<file path="config.mk">
export PLATFORM = asap7
export DESIGN_NAME = spi_master_ctrl
export DESIGN_NICKNAME = d
export VERILOG_FILES = /design/src/rtl/spi_master_ctrl.sv
export SDC_FILE = /design/constraint.sdc
export NUM_CORES = 1
export LEC_CHECK = 0
export BUFFER_PORTS_ARGS = -buffer_cell BUFx3_ASAP7_75t_R
export CORE_MARGIN = 2
export CORE_UTILIZATION = 50
export CORNER = BC
export DETAILED_ROUTE_END_ITERATION = 8
export PLACE_DENSITY = 0.81
export SLEW_MARGIN = 10
export SYNTH_ARGS = -nofsm -noshare
export SYNTH_HDL_FRONTEND = slang
export SYNTH_SLANG_ARGS = --single-unit
</file>
<file path="constraint.sdc">
# times in ps, capacitances in fF
create_clock -name sys_clk -period 897 [get_ports sys_clk]
set_clock_uncertainty 20 [all_clocks]
set_input_delay 44.85 -clock sys_clk [delete_from_list [all_inputs] [get_ports sys_clk]]
set_output_delay 44.85 -clock sys_clk [all_outputs]
set_load 2 [all_outputs]
</file>
<file path="src/rtl/spi_master_ctrl.sv">
// spi_master_ctrl: single-chip-select SPI master, mode 0 (CPOL=0, CPHA=0).
// Sends bc+1 bytes (8..64 bits) from a right-aligned transmit word and returns
// the received bits right-aligned, with a one-cycle read strobe at the end.
// SCK timing comes entirely from the external half-period tick.
// Build option: define SPI_MASTER_LSB_FIRST_EN for LSB-first bit order
// (default is MSB-first).
module spi_master_ctrl #(
    parameter int HOLD_TICKS = 1    // ticks from last SCK fall to CS_n rise, 1..15
) (
    input  logic        sys_clk,
    input  logic        rst,
    input  logic        reg_ctrl_tran,
    input  logic [2:0]  reg_ctrl_bc,
    input  logic [63:0] reg_ctrl_tx_data,
    input  logic        reg_ctrl_oe,
    input  logic        clkgen_ctrl_tick,
    input  logic        spi_miso,
    output logic        ctrl_reg_busy,
    output logic [63:0] ctrl_reg_rx_data,
    output logic        ctrl_reg_rd_en,
    output logic        spi_sck,
    output logic        spi_mosi,
    output logic        spi_cs_n,
    output logic        spi_oe
);

    typedef enum logic [2:0] {
        ST_IDLE,
        ST_SETUP,
        ST_SHIFT,
        ST_HOLD,
        ST_DONE
    } state_t;

    state_t      r_state;
    state_t      w_state_next;

    logic [2:0]  r_bc;          // byte count minus one, latched at start
    logic [63:0] r_tx;          // transmit word, latched at start
    logic [63:0] r_rx;          // receive assembly register
    logic [5:0]  r_bit_cnt;     // bits still to send after the current one
    logic [3:0]  r_hold_cnt;    // ticks spent in HOLD
    logic        r_sck;
    logic        r_mosi;
    logic        r_cs_n;
    logic        r_oe;
    logic [63:0] r_rx_data;
    logic        r_rd_en;

    logic [5:0]  w_start_last;  // index of the last bit for the requested length
    logic [5:0]  w_cnt_dec;
    logic        w_hold_last;
    logic [63:0] w_rx_mask;     // ones over the bits actually transferred
    logic [5:0]  w_tx_first_idx;
    logic [5:0]  w_tx_next_idx;
    logic [5:0]  w_rx_idx;

    assign w_start_last = {reg_ctrl_bc, 3'b111};
    assign w_cnt_dec    = r_bit_cnt - 6'd1;
    assign w_hold_last  = (r_hold_cnt == 4'(HOLD_TICKS - 1));
    assign w_rx_mask    = 64'hFFFF_FFFF_FFFF_FFFF >> {~r_bc, 3'b000};

    // The bit counter runs from last-bit index down to 0 in both orders; only
    // the mapping from counter to word position depends on bit order.
`ifdef SPI_MASTER_LSB_FIRST_EN
    logic [5:0] w_last;
    assign w_last         = {r_bc, 3'b111};
    assign w_tx_first_idx = 6'd0;
    assign w_tx_next_idx  = w_last - w_cnt_dec;
    assign w_rx_idx       = w_last - r_bit_cnt;
`else
    assign w_tx_first_idx = w_start_last;
    assign w_tx_next_idx  = w_cnt_dec;
    assign w_rx_idx       = r_bit_cnt;
`endif

    // State register.
    // NOTE: every flop uses non-blocking (<=) so all registers see pre-edge values.
    always_ff @(posedge sys_clk or posedge rst) begin
        if (rst) begin
            r_state <= ST_IDLE;
        end else begin
            r_state <= w_state_next;
        end
    end

    // Next-state decode; without a tick nothing but IDLE/DONE can advance.
    always_comb begin
        // NOTE: default first so no path leaves w_state_next unassigned (no latch).
        w_state_next = r_state;
        case (r_state)
            ST_IDLE:  if (reg_ctrl_tran)    w_state_next = ST_SETUP;
            ST_SETUP: if (clkgen_ctrl_tick) w_state_next = ST_SHIFT;
            ST_SHIFT: if (clkgen_ctrl_tick && r_sck && (r_bit_cnt == 6'd0))
                                            w_state_next = ST_HOLD;
            ST_HOLD:  if (clkgen_ctrl_tick && w_hold_last)
                                            w_state_next = ST_DONE;
            ST_DONE:                        w_state_next = ST_IDLE;
            default:                        w_state_next = ST_IDLE;
        endcase
    end

    // Datapath and pin registers, stepped in lockstep with the state decode.
    always_ff @(posedge sys_clk or posedge rst) begin
        if (rst) begin
            // NOTE: data registers are reset as well: an aborted transfer must leave rx data at 0.
            r_bc       <= 3'd0;
            r_tx       <= 64'd0;
            r_rx       <= 64'd0;
            r_bit_cnt  <= 6'd0;
            r_hold_cnt <= 4'd0;
            r_sck      <= 1'b0;
            r_mosi     <= 1'b0;
            r_cs_n     <= 1'b1;
            r_oe       <= 1'b0;
            r_rx_data  <= 64'd0;
            r_rd_en    <= 1'b0;
        end else begin
            r_oe    <= reg_ctrl_oe;
            r_rd_en <= 1'b0;
            case (r_state)
                ST_IDLE: begin
                    r_sck  <= 1'b0;
                    r_mosi <= 1'b0;
                    r_cs_n <= 1'b1;
                    if (reg_ctrl_tran) begin
                        r_bc       <= reg_ctrl_bc;
                        r_tx       <= reg_ctrl_tx_data;
                        r_bit_cnt  <= w_start_last;
                        r_hold_cnt <= 4'd0;
                        r_cs_n     <= 1'b0;
                        r_mosi     <= reg_ctrl_tx_data[w_tx_first_idx];
                    end
                end
                ST_SHIFT: begin
                    if (clkgen_ctrl_tick) begin
                        if (!r_sck) begin
                            r_sck         <= 1'b1;
                            r_rx[w_rx_idx] <= spi_miso;
                        end else begin
                            r_sck <= 1'b0;
                            if (r_bit_cnt != 6'd0) begin
                                r_bit_cnt <= w_cnt_dec;
                                r_mosi    <= r_tx[w_tx_next_idx];
                            end
                        end
                    end
                end
                ST_HOLD: begin
                    if (clkgen_ctrl_tick) begin
                        if (w_hold_last) begin
                            r_cs_n    <= 1'b1;
                            r_rd_en   <= 1'b1;
                            // Stale bits above the transfer length are masked off here.
                            r_rx_data <= r_rx & w_rx_mask;
                        end else begin
                            r_hold_cnt <= r_hold_cnt + 4'd1;
                        end
                    end
                end
                ST_DONE: begin
                    r_mosi <= 1'b0;
                end
                default: begin
                end
            endcase
        end
    end

    assign ctrl_reg_busy    = (r_state != ST_IDLE);
    assign ctrl_reg_rx_data = r_rx_data;
    assign ctrl_reg_rd_en   = r_rd_en;
    assign spi_sck          = r_sck;
    assign spi_mosi         = r_mosi;
    assign spi_cs_n         = r_cs_n;
    assign spi_oe           = r_oe;

endmodule

</file>
==> reports/results.txt <==
PortBufs: 142
CP Capture Type: flop
DRT Pass-1 Iters: 4
Max Freq: 2.13 GHz
Peak VDD IR: 2.67 mV
Inserted Diodes: 0
Period minus WS final: 469 ps
Share of the yosys chip area belonging to registers: 0.508
Critical path type: flop to flop
Vias in the first global route: 11,299
Worst-Skew Late Latency: 73 ps
CP Data Required Time: 933 ps
Die ar.: 477 sq um
Largest net degree at the start of global routing: 137
Die Span Y: 21.8 microns
HPWL after DPL: 2250 microns
Final Max Tran Viols: 0
# setup viols final: 0
H-Tree Depth: 1
FF+latch area: 80.7 sq um
Clock slew at reported path FFs: 12 ps
First-pass GRT wire length: 6040 microns
Site Rows: 65
Synthesized area: 159 sq um
I/O pin total: 143
Synth top area share: 0.508
Most frequent cell after synthesis: DFFASRHQNx1
CTS Buffer Depth: 3
Initial DRC count: 405
Starting Density: 0.510
Core area: 312 sq um
CP dominant cell by count: NAND2x1
Cells after synthesis: 1,069
Slowest-stage cell, CP: INVx2
Clock root cell: BUFx4
ANT nets after route: 0
Final net count: 1,717
Synth async-reset ratio: 1.00
Setup TNS: 0 ps
CTS tree: done
Area Overhead vs Synth: 28.7%
Relative slew slack: 0.200
Drt via density: 6.85
FILL cells: 1,421
Startpoint types: flop
Crit path max-delay family: buffers and inverters
PwrDens: 9170 mW/mm^2
Routed len/inst: 2.14 microns
Mean post-synth cell area: 0.149 sq um
Overall routed net length: 3830 microns
Total power: 1.88 mW
DRC Markers: 0
Overall Global Routing Usage: 0.0948
Worst-Margin Slew: 256 ps
Top cells by count, synth: 213 x DFFASRHQNx1, 124 x OAI21x1, 123 x INVx1
Count of final hold-check violations: 0
CTS Buf Count: 25
Yosys cell types: 36
Routability-driven placement congestion ratio: 0.550
Bufs and invs on worst path: 5
HP Class: input port to flop
Post_cts resized: 0
Clk sinks: 213
Leakage power: 106 nW
Crit-path max cell delay: 81 ps
Dominant cells by area after synthesis: DFFASRHQNx1 51%, OAI21x1 9.1%, OR3x1 6.7%
Total gr overflow: 0
Synth Register Bits: 213
Max FO, Critical Path: 57
Share of layout cells above drive strength 1: 0.419
Crit path DAT: 504 ps
MaxCap Viol Count: 0
Yosys top cell by area: DFFASRHQNx1
Multi-input logic area: 66.3 sq um
Unrepaired setup endpoints after global routing: false
Run status: finished clean
Ys Warns: 1
Top_reg_cell synth: DFFASRHQNx1
CP cell instances: INVx2, AND3x1, NAND2x1, INVx1, NAND2x1, BUFx3, INVx2, BUFx3, NAND2x1, OA21x2
Die width: 21.8 microns
Via count: 12,252
Final Cycle Share: 0.522
==> timing repair <==
| action | 4_1_cts | 5_1_grt |
|---|---|---|
| hold buffers | 259 | 5 |
| setup buffers | 0 | 0 |
| hold endpoints to repair | 147 | 5 |
==> worst paths after layout <==
kind | from | to | cells after the start | slack, ps
worst max-delay path | r_state[1] | ctrl_reg_rx_data[4] | 10 | 428
worst min-delay path | reg_ctrl_tx_data[61] | r_tx[61] | 5 | 4
worst max register to register | r_state[1] | ctrl_reg_rx_data[4] | 10 | 428
worst min register to register | ctrl_reg_rx_data[26] | ctrl_reg_rx_data[26] | 1 | 18
max in group asynchronous | rst | r_rx[26] | 5 | 661
min in group asynchronous | rst | r_tx[51] | 4 | 8
==> power by group <==
group | total, mW | internal [mW] | switching (mW)
combinational | 0.862 | 0.456 | 0.406
clock | 0.315 | 0.186 | 0.128
sequential | 0.699 | 0.569 | 0.130
total | 1.88 | 1.21 | 0.664
==> area by class of cell <==
type | count | area share
Clock buffer | 39 | 0.0316
Sequential cell | 213 | 0.395
Clock inverter | 3 | 0.00107
Timing Repair Buffer | 411 | 0.157
Tie cell | 213 | 0.0455
Tap cell | 130 | 0.0185
Multi-Input combinational cell | 655 | 0.324
Inverter | 125 | 0.0271
==> routing by layer <==
layer,up-vias,part of all wire,GRT usage,wire length (microns)
M7,-,0,0,0
M6,0,0,0,0
M5,0,0.025,0.0172,95
M4,98,0.14,0.0314,525
M3,1010,0.52,0.206,1980
M2,6654,0.32,0.206,1240
M1,4490,-,-,-
==> kinds of logic (layout without fill, tap and decap cells) <==
logic type / count (synthesis) / in the layout / synth area share
compound gates: 308 / 308 / 0.210
xor+xnor: 10 / 10 / 0.0101
buf+inv: 200 / 578 / 0.0749
other cells: 1 / 213 / 0.000275
flops: 213 / 213 / 0.508
simple gates: 337 / 337 / 0.197
==> tightest hold or removal path: cells and delay by family <==
kind	cells	cell delay (ps)
AO/OA/AOI/OAI	1	16
buffers and inverters	4	47
==> through the flow <==
step                instance area (sq um)  utilization  std cells  setup slack (ps)  hold WS, ps
floorplan                             168            -       1281               281         14.9
global placement                      179        0.573       1483               482         18.1
detailed placement                    179        0.573       1483               472         18.3
CTS                                   204        0.655       1784               468        0.161
global route                          205        0.656       1789               439       0.0838
finish                                205        0.656       1789               428         4.17
==> cells in the final DEF (no fill, tap or decap), types with 2 or more instances in the layout <==
| cell type | count |
|---|---|
| BUFx2 | 267 |
| DFFASRHQNx1 | 213 |
| TIEHIx1 | 213 |
| BUFx3 | 146 |
| OAI21x1 | 124 |
| OR3x1 | 121 |
| INVx1 | 121 |
| OA21x2 | 85 |
| NAND2x1 | 84 |
| AND2x2 | 58 |
| AO21x1 | 55 |
| OA211x2 | 34 |
| BUFx8 | 30 |
| OR3x2 | 18 |
| AND2x4 | 17 |
| XNOR2x2 | 9 |
| OR4x1 | 8 |
| OR2x2 | 7 |
| AND4x1 | 7 |
| OR3x4 | 6 |
| NOR2x1 | 5 |
| INVx3 | 4 |
| INVx2 | 3 |
| AND3x1 | 3 |
| AO32x1 | 3 |
| BUFx4 | 3 |
| BUFx12 | 3 |
| NAND2x2 | 2 |
| AOI211x1 | 2 |
==> flip-flops by register name, indices dropped and copies added, names as in the netlist <==
register and count:
spi_sck 1, spi_mosi 1, r_hold_cnt 4, r_tx 64
r_state 3, spi_oe 1, ctrl_reg_rx_data 64, r_bit_cnt 6
r_bc 3, spi_cs_n 1, ctrl_reg_rd_en 1, r_rx 64
Note: power is estimated with default switching activity, not from simulation.
